**src/rtl/display_pkg.sv**
```systemverilog
// display_pkg: shared types and segment encodings for the 16-segment display driver
package display_pkg;
    typedef logic [15:0] seg_t;
    localparam seg_t SEG_CODE [0:9] = '{
        16'h7F86, 16'h3000, 16'h6EE0, 16'h7CE0, 16'h3160,
        16'h5DE0, 16'h5FE0, 16'h7100, 16'h7FE0, 16'h7DE0
    };
    localparam seg_t SEG_BLANK = 16'h0000;
    localparam logic [3:0] BCD_MAX = 4'd9;
endpackage

```
**src/rtl/display_mux_seg16_decode.sv**
```systemverilog
// seg16_decode: maps one BCD nibble to its 16-segment pattern, blank and flagged when above 9
module seg16_decode
    import display_pkg::*;
(
    input  logic [3:0] bcd,
    output seg_t       code,
    output logic       invalid
);
    // non-decimal nibbles render blank rather than garbage
    always_comb begin
        invalid = bcd > BCD_MAX;
        code    = invalid ? SEG_BLANK : SEG_CODE[bcd];
    end
endmodule

```
**src/rtl/display_mux.sv**
```systemverilog
// display_mux: multiplexed multi-digit 16-segment driver with blink and optional leading-zero blanking (DISPLAY_MUX_LZB_EN)
module display_mux
    import display_pkg::*;
#(
    parameter int DIGITS       = 4,
    parameter int REFRESH_DIV  = 50000,
    parameter int BLINK_FRAMES = 64
) (
    input  logic                clk,
    input  logic                rst,
    input  logic                enable,
    input  logic                load,
    input  logic [4*DIGITS-1:0] bcd_in,
    input  logic [DIGITS-1:0]   blink_mask,
    output seg_t                seg,
    output logic [DIGITS-1:0]   digit_sel,
    output logic                bcd_err
);
    localparam int PW = REFRESH_DIV > 1 ? $clog2(REFRESH_DIV) : 1;
    localparam int IW = DIGITS > 1 ? $clog2(DIGITS) : 1;
    localparam int BW = BLINK_FRAMES > 1 ? $clog2(BLINK_FRAMES) : 1;
    localparam logic [PW-1:0] P_LAST = PW'(REFRESH_DIV - 1);
    localparam logic [IW-1:0] I_LAST = IW'(DIGITS - 1);
    localparam logic [BW-1:0] B_LAST = BW'(BLINK_FRAMES - 1);

    logic [PW-1:0]            presc;
    logic [IW-1:0]            idx;
    logic [BW-1:0]            bcnt;
    logic                     phase;
    logic [DIGITS-1:0][3:0]   shadow;
    logic [DIGITS-1:0]        lz;
    logic                     tick;
    logic                     err_in;
    logic                     invalid;
    seg_t                     code;

    assign tick = presc == P_LAST;

    seg16_decode u_dec (
        .bcd     (shadow[idx]),
        .code    (code),
        .invalid (invalid)
    );

`ifdef DISPLAY_MUX_LZB_EN
    logic run;
`endif
    // leading-zero mask: a digit is blank when it and all higher digits are zero; digit 0 always shows
    always_comb begin
        lz = '0;
`ifdef DISPLAY_MUX_LZB_EN
        run = 1'b1;
        for (int i = DIGITS - 1; i > 0; i--) begin
            run   = run && shadow[i] == 4'd0;
            lz[i] = run;
        end
`endif
    end

    // flag any non-decimal nibble in the incoming value
    always_comb begin
        err_in = 1'b0;
        for (int i = 0; i < DIGITS; i++) err_in = err_in | (bcd_in[4*i +: 4] > BCD_MAX);
    end

    // prescaler, digit index and frame-based blink phase; these run regardless of enable
    always_ff @(posedge clk or posedge rst) begin
        if (rst) begin
            presc <= '0;
            idx   <= '0;
            bcnt  <= '0;
            phase <= 1'b0;
        end else begin
            presc <= tick ? '0 : presc + 1'b1;
            if (tick) begin
                idx <= idx == I_LAST ? '0 : idx + 1'b1;
                if (idx == I_LAST) begin
                    bcnt <= bcnt == B_LAST ? '0 : bcnt + 1'b1;
                    if (bcnt == B_LAST) phase <= ~phase;
                end
            end
        end
    end

    // shadow copy and its validity flag, captured together on load
    always_ff @(posedge clk or posedge rst) begin
        if (rst) begin
            shadow  <= '0;
            bcd_err <= 1'b0;
        end else if (load) begin
            shadow  <= bcd_in;
            bcd_err <= err_in;
        end
    end

    // output registers updated once per slot with the blanking priority applied
    always_ff @(posedge clk or posedge rst) begin
        if (rst) begin
            seg       <= SEG_BLANK;
            digit_sel <= '0;
        end else if (tick) begin
            digit_sel <= enable ? DIGITS'(1) << idx : '0;
            seg       <= (!enable || (phase && blink_mask[idx]) || lz[idx] || invalid) ? SEG_BLANK : code;
        end
    end
endmodule

```
**config.mk**
```make
export PLATFORM = asap7
export DESIGN_NAME = display_mux
export DESIGN_NICKNAME = d
export VERILOG_FILES = /design/src/rtl/display_pkg.sv /design/src/rtl/display_mux_seg16_decode.sv /design/src/rtl/display_mux.sv
export SDC_FILE = /design/constraint.sdc
export NUM_CORES = 1
export LEC_CHECK = 0
export BUFFER_PORTS_ARGS = -buffer_cell BUFx2_ASAP7_75t_R
export CORE_ASPECT_RATIO = 0.5
export CORE_MARGIN = 1
export CORE_UTILIZATION = 58
export CORNER = BC
export DETAILED_ROUTE_END_ITERATION = 12
export GPL_TIMING_DRIVEN = 0
export PLACE_DENSITY = 0.78
export SETUP_SLACK_MARGIN = 40.0
export SYNTH_ARGS = -nofsm -noshare
export SYNTH_HDL_FRONTEND = slang
export SYNTH_HIERARCHICAL = 1
export SYNTH_MINIMUM_KEEP_SIZE = 0
export SYNTH_SLANG_ARGS = --single-unit
export TNS_END_PERCENT = 10
```
**constraint.sdc**
```tcl
# times in ps, capacitances in fF
create_clock -name clk -period 430 [get_ports clk]
set_input_delay 64.5 -clock clk [delete_from_list [all_inputs] [get_ports clk]]
set_output_delay 64.5 -clock clk [all_outputs]
set_load 0.5 [all_outputs]
```
Word level (Yosys, flattened, before mapping). Memories as Yosys holds them, arrays and structs flattened. Cells that the tools add are included. Widths: inputs -> output; s select.

Memory bits (read-only): 256. Word-level logic and storage cells: 52. Input port bits: 24. Output and inout bits: 21. Bits in registers: 62. Memories kept: 1.

Equality and inequality tests: 3. Reductions and logical operators: 7. Mux-type cells: 14. Add/subtract/negate cells: 3. Order comparisons: 7. Bitwise operators: 5. Shift operators: 1.

Memory list: (no name shown) (words 16, width 16, read ports 1, clocked after Yosys merged registers in 0, write ports 0, line display_mux_seg16_decode.sv:12) `code = invalid ? SEG_BLANK : SEG_CODE[bcd];`.

Operator list (number): $mux 16 (5); $gt 4x4->1 const B (5); $add 16x1->16 const B (1); $eq 16x16->1 const B (1); $bmux 4 s2 (1); $mux 4 (2); $add 6x1->6 const B (1); $eq 6x6->1 const B (1); $mux 6 (1); $ge 5x5->1 const B (1); $not 4->5 (1); $bmux 1 s2 (2); $shl 1x2->4 const A (1); $logic_or 1x1->1 (3); $lt 2x3->1 const B (1); $or 1x1->1 (3); $reduce_and 3->1 (1); $add 2x1->2 const B (1); $eq 2x2->1 const B (1); $mux 1 (2); $mux 2 (1); $reduce_and 2->1 (1); $logic_and 1x1->1 (1); $logic_not 1->1 (1); $not 1->1 (1).

Logic depth before layout (Yosys ltp). Gate-level depths: netlist (run 1).

Depth after elaboration: 8. Gate-level depth with buffers: 12. Depth with buffers taken out: 7.

Hierarchy. The synthesis (run 1) kept the hierarchy.

By module, submodules not included: display_mux (times used 1, area each 42.617 um^2, cells each 259); seg16_decode (times used 1, area each 3.383 um^2, cells each 37).

Least setup slack after synthesis (run 1). No wires, ideal clock.

Kind: register to register. Start point: register idx[0]. End point: register seg[9]. Cell stages (with the launch flop): 12. Path slack: 172.2 ps. Required time: 415.3 ps. Setup time: 14.7 ps. Path buffers: 4. Arrival time: 243.1 ps. Path through: DFFASRHQNx1 -> BUFx2 -> BUFx2 -> NAND2x1 -> OA211x2 -> AO21x1 -> BUFx6f -> OA21x2 -> INVx1 -> AND5x2 -> BUFx6f -> AO22x2.

Elaborated cells between the ends (all ways): 17.

RTL lines: start, declared (line display_mux.sv:27) `logic [IW-1:0] idx;`; start signal, assigned (line display_mux.sv:76) `idx <= idx == I_LAST ? '0 : idx + 1'b1;`; $bmux 4 s2 * (line display_mux.sv:40) `.bcd (shadow[idx]),`; $mux 4 (not written as such) * (line display_mux.sv:40); $gt 4x4->1 * (line display_mux_seg16_decode.sv:11) `invalid = bcd > BCD_MAX;`; via invalid (line display_mux.sv:34) `logic invalid;`; $mux 16 or $logic_or 1x1->1 (tied branches) (line display_mux_seg16_decode.sv:12, display_mux.sv:103); $mux 16 * (line display_mux.sv:103) `seg <= (!enable || (phase && blink_mask[idx]) || lz[idx] || invalid) ? SEG_BLANK : code;`; end signal, assigned (line display_mux.sv:103); end, declared (line display_mux.sv:15) `output seg_t seg,`.

The timed path passes the listed nets; every way through them passes the cells marked *. The select of a mux whose other input is x is not followed. A chain may end at the register's enable or synchronous reset.

Worst setup path after layout (run 1).
Start point: register idx[0]. End point: register seg[10].

Same word-level chain as after synthesis.

==> results of run 1 <==
## layout by cell type, fill, tap and decap left out, types with 5 or more instances in the layout
cell type    synthesis  layout
OAI21x1             10      10
DFFASRHQNx1         62      62
OR2x2               11      11
TIEHIx1              1      62
OR4x1                6       6
BUFx4                0       9
BUFx6f               5       5
AND3x1               6       6
AO21x1              13      13
AND2x2               7       7
OR3x1               15      15
INVx1               37      36
OA21x2              24      24
AO22x1               6       6
NAND2x1             25      25
OA211x2              5       5
AO22x2              10      10
BUFx2               16      60
XOR2x2              14      14
## state kept, by name (all words and copies together), names as in the netlist
signal and flops:
seg 16, presc 16, idx 2, bcd_err 1, shadow 16, phase 1, bcnt 6, digit_sel 4
## cell type report
cell class	instances	area, um2	share of cell area (%)
Buffer	22	2.012	3.610
Multi-Input combinational cell	172	18.72	33.59
Inverter	38	1.691	3.034
Sequential cell	62	23.50	42.17
Tie cell	66	2.887	5.179
Clock inverter	1	0.08748	0.1569
Tap cell	46	1.341	2.406
Timing Repair Buffer	45	3.528	6.330
Clock buffer	14	1.968	3.531
## power groups by stage
stage                     logic [mW]  registers (mW)  clock network (mW)
after floorplan               0.0432           0.154                   0
after global placement        0.0515           0.155                   0
after detailed placement      0.0538           0.154                   0
after CTS                     0.0539           0.151               0.197
after global routing          0.0569           0.151               0.203
final                         0.0541           0.151               0.195
## critical path, stage by stage (launching register included)
cell and delay, ps:
DFFASRHQNx1 43, BUFx2 26, BUFx2 29, NAND2x1 8, OA211x2 26, AO21x1 18
BUFx6f 15, OA21x2 21, INVx1 8, AND5x2 32, BUFx6f 18, AO22x2 16
## path summary, 6_finish.rpt
check / start / endpoint / slack [ps]
max in group asynchronous: rst / shadow[14]$_DFFE_PP0P_ / 317
setup / recovery: idx[0]$_DFFE_PP0P_ / seg[10]$_DFFE_PP0P_ / 153
hold reg to reg: digit_sel[3]$_DFFE_PP0P_ / digit_sel[3]$_DFFE_PP0P_ / 39
min in group asynchronous: rst / seg[3]$_DFFE_PP0P_ / 48
hold / removal: bcd_in[12] / shadow[12]$_DFFE_PP0P_ / 32
setup reg to reg: idx[0]$_DFFE_PP0P_ / seg[10]$_DFFE_PP0P_ / 153
## through the flow
| stage | power [mW] | worst slack, ps | hold slack [ps] | utilization (%) |
|---|---|---|---|---|
| floorplan | 0.1971 | 172.2 | 36.87 | - |
| global placement | 0.2060 | 156.5 | 38.38 | 68.57 |
| detailed placement | 0.2081 | 156.2 | 38.35 | 69.00 |
| CTS | 0.4020 | 153.4 | 30.80 | 71.65 |
| global route | 0.4109 | 143.5 | 29.67 | 71.65 |
| finish | 0.3998 | 153.3 | 32.07 | 71.65 |
## kinds of logic (layout without fill, tap and decap cells)
group | count (synthesis) | in the layout
AO/OA/AOI/OAI | 72 | 72
XOR/XNOR | 18 | 18
flip-flops | 62 | 62
AND/OR/NAND/NOR | 82 | 82
buffers and inverters | 60 | 120
other | 2 | 66
## layer usage
layer | up-vias | wire length (um) | track usage, %
M1 | 1145 | - | -
M2 | 1635 | 294 | 18.75
M3 | 176 | 360 | 15.47
M4 | 30 | 82 | 3.974
M5 | 0 | 21 | 2.510
M6 | 0 | 0 | 0
M7 | - | 0 | 0
==> metrics.txt, run 1 <==
WP data required=about 460 ps; power share of the clock group=between 40% and 50%; Clock Sink Count=between 60 and 70; Max Slew Vio Count=0; drt initial violations=98; Setup Buffers After CTS=0; YS warnings=33; Final ANT Viol Nets=0; Synth Flop Type=DFFASRHQNx1; DR pass1 iterations=3; crit-path max FO=10; largest net degree at the start of global routing=40; Buffers on Ports=between 40 and 50; clk_skew=3.088 ps; Least-Margin Pin Slew=roughly 130 ps; post-synthesis cell count=around 300; Yosys top cell area share=about half; Clock Pin Slew Worst Setup and Hold Paths=about 15 ps; Area after DPL=between 50 and 60 um2; Worst-Skew Late Latency=around 46 ps; Final period util=around 64%; Core Rows=23; layout cell share with drive strength beyond 1=between 30 and 40%; internal power=about 0.29 mW; width of the die=14.59 um; CP endpoint kind=flip-flop; Mapped Area=about 46 um2; Fillers=about 410; Compound-Gate Fraction of Synth Area=17.50%; Flop pwr share=between 30 and 40%; total CTS buffers=9; FF+latch count, synth=between 60 and 70; max-cap viol count=0; first-pass GRT wire length=between 1000 and 1500 um; DR DRC count=0; drt via density=about 6.4; outcome=completed; simple-gate share of the synthesized area=around 17%; I/O Pins=45; Avg Inst Size Synth=between 0.15 and 0.2 um2; leakage power=28.21 nW; CORE AREA=between 70 and 80 um2; Routed WL per cell=around 1.6 um; crit path launch type=flip-flop; TritonCTS clock tree=done; Final HPWL DP=~600 um; post-synthesis sequential area ratio=between 50% and 60%; P_sw=approximately 0.11 mW; area added between synthesis and finish=21.17%; Worst EP arrival=309 ps; Inst Count DP=about 450; Max-slew headroom=between 50 and 60%; worst min-delay path class=in -> reg; Yosys top cell by area=DFFASRHQNx1; PostCTS Resize Cnt=0; clk buf depth=2; Switching Share=27.43%; Comb power frac=between 10% and 20%; RSZ-0062 raised after global routing=false; Yosys cell types=30; design area=approximately 56 um2; Initial Util=59.13%; Post-CTS Hold Buffers=0; Remaining Overflow, GRT=0; total wire length=approximately 760 um; overall die height=between 8 and 9 um; Vias=between 2000 and 3000; die area=between 100 and 150 um2; Async SR Flop Fraction=100.0%; worst hold path depth=2; worst vdd ir=3.646 mV; fmax=~3600 MHz; final non-filler cell total=466; XOR/XNOR Fraction of Synth Area=between 6 and 7%; vias in the first global route=2723; main combinational cell family by area after synthesis=compound AO/OA/AOI/OAI gates; r2r worst-path depth=11; Sum Neg Setup Slack=0 ps; min Tclk post-route=276.7 ps; post-synthesis adder-cell area fraction=0%; synth cell count leaders=DFFASRHQNx1 (62), INVx1 (37), NAND2x1 (25); Final Hold Fails=0; Setup Crit Path Kind=reg -> reg; gp weighted congestion=about 0.53; count leader, synth=DFFASRHQNx1; H-tree depth=3; Final #Nets=440; Power Dens Cells=7173 nW/um2; ant diodes=0; gr usage total=under 10%; final setup fails=0; dominant cells by area after synthesis=DFFASRHQNx1 (51%), OA21x2 (5.3%), XOR2x2 (4.9%); Root Buffer=BUFx4
Power figures use the tool's default switching activity.
==> run 2, diff against run 1 <==
==> constraint.sdc (replaced) <==
# times in ps, capacitances in fF
create_clock -name clk -period 290 [get_ports clk]
set_input_delay 43.5 -clock clk [delete_from_list [all_inputs] [get_ports clk]]
set_output_delay 43.5 -clock clk [all_outputs]
set_load 0.5 [all_outputs]
==> run 2 against run 1 <==
  * Critical path depth is 4 lower
  * Critical endpoint is now seg[13]$_DFFE_PP0P_
  * Sequential share of layout area decreased by 0.77 points
  * Cell count rose by 2.4%
==> metrics.txt, run 2 (synthesis gave the netlist of run 1 again) <==
outcome=completed; Least-Margin Pin Slew=roughly 88 ps; RSZ-0062 raised after global routing=true; vias in the first global route=between 2000 and 3000; total wire length=~790 um; top flop regs=presc x16, seg x16, shadow x16; Max Slew Vio Count=0; Clock Pin Slew Worst Setup and Hold Paths=16 ps; drt initial violations=84; total CTS buffers=9; Remaining Overflow, GRT=0; DR pass1 iterations=4; FF-to-FF End=seg[13]$_DFFE_PP0P_; dpl ws=around 24 ps; Final ANT Viol Nets=0; commonest cells after routing, fill and taps aside=DFFASRHQNx1 (62), TIEHIx1 (62), BUFx2 (60); leakage power=~30 nW; DR DRC count=0; gp weighted congestion=0.5337; CP endpoint=seg[13]$_DFFE_PP0P_; worst vdd ir=about 4.9 mV; Final period util=between 80% and 90%; CP Depth=7; max-cap viol count=0; CP top delay family=simple AND/OR/NAND/NOR gates; Final HPWL DP=between 600 and 700 um; Max stage delay on crit path=47 ps; drt via density=6.409; Setup WS post-layout=about 42 ps; Routed WL per cell=between 1.5 and 2 um; largest net degree at the start of global routing=40; area added between synthesis and finish=23.42%; ant diodes=0; Max-slew headroom=between 70% and 80%; Setup Crit Path Kind=reg -> reg; I/O Pins=between 40 and 50; fmax=around 4000 MHz; Root Buffer=BUFx4; Vias=3057; Clock Sink Count=a little over 60; WP data required=around 320 ps; overall die height=8.297 um; worst hold margin=just over 10 ps; Post-CTS Hold Buffers=0; gr usage total=~8.6%; Power Dens Cells=slightly below 10000 nW/um2; Fillers=between 300 and 400; worst path bufs/invs=2; Final Hold Fails=0; width of the die=approximately 15 um; worst min-delay path class=in -> reg; min Tclk post-route=~250 ps; first-pass GRT wire length=roughly 1300 um; FF-to-FF setup slack=about 42 ps; crit path cell chain=OR4x1, BUFx6f, OR5x2, NOR2x2, AND5x2, BUFx6f, AO22x2; final setup fails=0; Initial Util=59.13%; H-tree depth=3; Critical Path Start=presc[3]$_DFF_PP0_; Worst EP arrival=between 200 and 300 ps; crit path launch type=flip-flop; Buffers on Ports=44; CP max-delay cell=OR5x2; CORE AREA=slightly below 80 um2; Sum Neg Setup Slack=0 ps; layout cell share with drive strength beyond 1=41.53%; clk buf depth=2; r2r worst-path depth=7; Worst-Skew Late Latency=46 ps; Core Rows=23; Final #Nets=450; CP endpoint kind=flip-flop; crit-path max FO=7; most frequent CP cell=BUFx6f; r2r startpoint=presc[3]$_DFF_PP0_; Final Core Density=about 73%; clk_skew=2.735 ps; die area=around 120 um2; TritonCTS clock tree=done
## run 2: power breakdown
part,total (mW),internal (mW),switching (mW)
clock network,0.254,0.140,0.114
registers,0.223,0.217,0.00650
logic,0.0823,0.0389,0.0434
total,0.560,0.396,0.164
## run 2: stage by stage
step / area (um2) / cells / total power [mW]
4_1_cts: 56.41 / 475 / 0.5615
5_1_grt: 56.77 / 477 / 0.5758
3_3_place_gp: 53.38 / 450 / 0.3055
3_5_place_dp: 53.71 / 451 / 0.3085
2_1_floorplan: 48.83 / 360 / 0.2922
6_report: 56.77 / 477 / 0.5596
## run 2: worst register-to-register path, stage delays in order, from the launching register on
cell,delay (ps)
DFFASRHQNx1,45
OR4x1,33
BUFx6f,17
OR5x2,49
NOR2x2,20
AND5x2,38
BUFx6f,18
AO22x2,16
## run 2: worst min path at each step
stage,startpoint,endpoint,slack [ps],cells past startpoint
final,bcd_in[12],shadow[12]$_DFFE_PP0P_,10,2
after global routing,bcd_in[12],shadow[12]$_DFFE_PP0P_,8,2
after CTS,bcd_in[12],shadow[12]$_DFFE_PP0P_,10,2
after detailed placement,digit_sel[3]$_DFFE_PP0P_,digit_sel[3]$_DFFE_PP0P_,39,1
after global placement,digit_sel[3]$_DFFE_PP0P_,digit_sel[3]$_DFFE_PP0P_,38,1
after floorplan,digit_sel[3]$_DFFE_PP0P_,digit_sel[3]$_DFFE_PP0P_,37,1
## run 2: cell type report
type,count,area [um2],area share (%)
clock buffer,14,1.648,2.902
tie,66,2.887,5.085
buffer,22,2.274,4.006
inverter,38,1.720,3.030
timing repair buffer,55,4.520,7.961
sequential,62,23.50,41.40
multi-input combinational,172,18.72,32.97
tap,46,1.341,2.363
clock inverter,2,0.1604,0.2825
## run 2: per-layer routing
metal	GRT usage (%)	part of all wire (%)	wire, um
M7	0	0	0
M6	0	0	0
M5	2.331	3.0	24
M4	3.842	10	81
M3	17.19	49	388
M2	19.13	38	298
## run 2: repair_timing
action | 4_1_cts | 5_1_grt
hold endpoints to repair | 0 | 0
gates cloned | 1 | 0
setup buffers | 7 | 2
resized for setup | 6 | 3
setup endpoints to repair | 14 | 11
pin swaps | 2 | 1
==> run 3, diff against run 2 <==
--- a/config.mk
+++ b/config.mk
@@ -10,6 +10,7 @@
 export CORE_MARGIN = 1
 export CORE_UTILIZATION = 58
 export CORNER = BC
+export CTS_BUF_LIST = BUFx2_ASAP7_75t_R
 export DETAILED_ROUTE_END_ITERATION = 12
 export GPL_TIMING_DRIVEN = 0
 export PLACE_DENSITY = 0.78
==> run 3 against run 2 <==
  * Routed wire length fell by 0.63%
  * Setup slack worse by 1.7 ps
  * Via count down 0.39%
  * Sequential cell count did not move
  * Maximum frequency is 0.70% lower
  * Sequential share of layout area rose by 0.49 points
  * Critical path depth unchanged
  * Clock power fell by 32%
==> metrics.txt, run 3 (synthesis gave the netlist of run 1 again) <==
leakage power=between 20 and 30 nW; gr usage total=between 8 and 9%; Final Core Density=72.11%; crit path launch type=flip-flop; Root Buffer=BUFx2; Routed WL per cell=1.652 um; Comb power frac=17.2%; outcome=completed; DR pass1 iterations=4; die area=121.1 um2; I/O Pins=45; ant diodes=0; worst min-delay path class=in -> reg; max-cap viol count=0; min Tclk post-route=approximately 250 ps; gp weighted congestion=0.5337; Max Slew Vio Count=0; top flop regs=presc x16, seg x16, shadow x16; RSZ-0062 raised after global routing=true; Final Hold Fails=0; Worst EP arrival=around 280 ps; worst vdd ir=approximately 3.9 mV; r2r startpoint=presc[3]$_DFF_PP0_; clk_skew=approximately 3.2 ps; first-pass GRT wire length=1332 um; drt initial violations=59; Final period util=a little under nine tenths; dpl ws=between 20 and 25 ps; Final HPWL DP=approximately 600 um; most frequent CP cell=BUFx6f; Initial Util=roughly 59%; width of the die=14.59 um; Final ANT Viol Nets=0; Buffers on Ports=44; TritonCTS clock tree=done; clk buf depth=2; CP top delay family=simple AND/OR/NAND/NOR gates; WP data required=about 320 ps; crit path cell chain=OR4x1, BUFx6f, OR5x2, NOR2x2, AND5x2, BUFx6f, AO22x2; commonest non-fill, non-tap cell in the layout=BUFx2; overall die height=between 8 and 9 um; vias in the first global route=slightly below 3000; power share of the clock group=a little over a third; Area after DPL=between 50 and 60 um2; internal power=about 0.31 mW; Vias=a little over 3000; Remaining Overflow, GRT=0; drt via density=about 6.4; Worst-Skew Late Latency=approximately 45 ps; hold path startpoint=bcd_in[12]; Sum Neg Setup Slack=0 ps; Max-slew headroom=approximately 73%; fmax=roughly 4000 MHz; largest net degree at the start of global routing=40; H-tree depth=3; Clock Pin Slew Worst Setup and Hold Paths=approximately 23 ps; design area=~56 um2; total CTS buffers=9; P_sw=between 0.15 and 0.2 mW; worst path bufs/invs=2; Critical Path Start=presc[3]$_DFF_PP0_; Final #Nets=between 400 and 500; commonest cells after routing, fill and taps aside=BUFx2 (69), DFFASRHQNx1 (62), TIEHIx1 (62); Flop pwr share=a little under half; DR DRC count=0; CP endpoint kind=flip-flop; Least-Margin Pin Slew=a little under 90 ps; Max stage delay on crit path=between 40 and 50 ps; CP max-delay cell=DFFASRHQNx1; Power Dens Cells=8500 nW/um2; final setup fails=0; Core Rows=23; Setup Crit Path Kind=reg -> reg; area added between synthesis and finish=21.96%; Setup WS post-layout=~41 ps; CORE AREA=~78 um2; crit-path max FO=7; total wire length=between 700 and 800 um; Switching Share=between 30% and 40%; Fillers=approximately 390; layout cell share with drive strength beyond 1=around two fifths; Clock Sink Count=62
run 3: per-layer routing:
metal	GRT usage [%]	wire length, um
M7	0	0
M6	0	0
M5	2.331	23
M4	3.941	79
M3	17.19	384
M2	19.13	300
run 3: worst paths after layout:
kind / cells after the start / end / slack, ps
max: 7 / seg[13]$_DFFE_PP0P_ / 41
min: 2 / shadow[12]$_DFFE_PP0P_ / 9
max reg2reg: 7 / seg[13]$_DFFE_PP0P_ / 41
min reg2reg: 1 / digit_sel[3]$_DFFE_PP0P_ / 38
max in group asynchronous: 3 / presc[0]$_DFF_PP0_ / 217
min in group asynchronous: 2 / seg[15]$_DFFE_PP0P_ / 10
run 3: power groups by stage:
stage | clock (mW) | sequential [mW] | combinational (mW)
detailed placement | 0 | 0.229 | 0.0798
global route | 0.185 | 0.222 | 0.0865
floorplan | 0 | 0.228 | 0.0640
finish | 0.173 | 0.222 | 0.0820
CTS | 0.176 | 0.222 | 0.0815
global placement | 0 | 0.229 | 0.0764
run 3: cell type report:
type / count / area (um2) / area share (%)
tie: 66 / 2.887 / 5.146
multi-input combinational: 172 / 18.72 / 33.37
clock inverter: 5 / 0.3353 / 0.5977
timing repair buffer: 55 / 4.520 / 8.056
buffer: 22 / 2.274 / 4.054
inverter: 38 / 1.720 / 3.067
clock buffer: 11 / 0.8019 / 1.429
tap: 46 / 1.341 / 2.391
sequential: 62 / 23.50 / 41.89
run 3: per-stage QoR:
| step | hold slack, ps | cells | total power [mW] |
|---|---|---|---|
| 5_1_grt | 5.768 | 477 | 0.4935 |
| 2_1_floorplan | 36.87 | 360 | 0.2922 |
| 3_5_place_dp | 38.53 | 451 | 0.3085 |
| 3_3_place_gp | 38.43 | 450 | 0.3055 |
| 4_1_cts | 8.430 | 476 | 0.4791 |
| 6_report | 9.418 | 477 | 0.4769 |
run 3: timing repair:
item | in CTS | in global routing
setup buffers | 8 | 1
pin swaps | 2 | 1
gates resized for setup | 6 | 3
cloned | 1 | 0
hold buffers | 0 | 0
setup endpoints to repair | 14 | 11
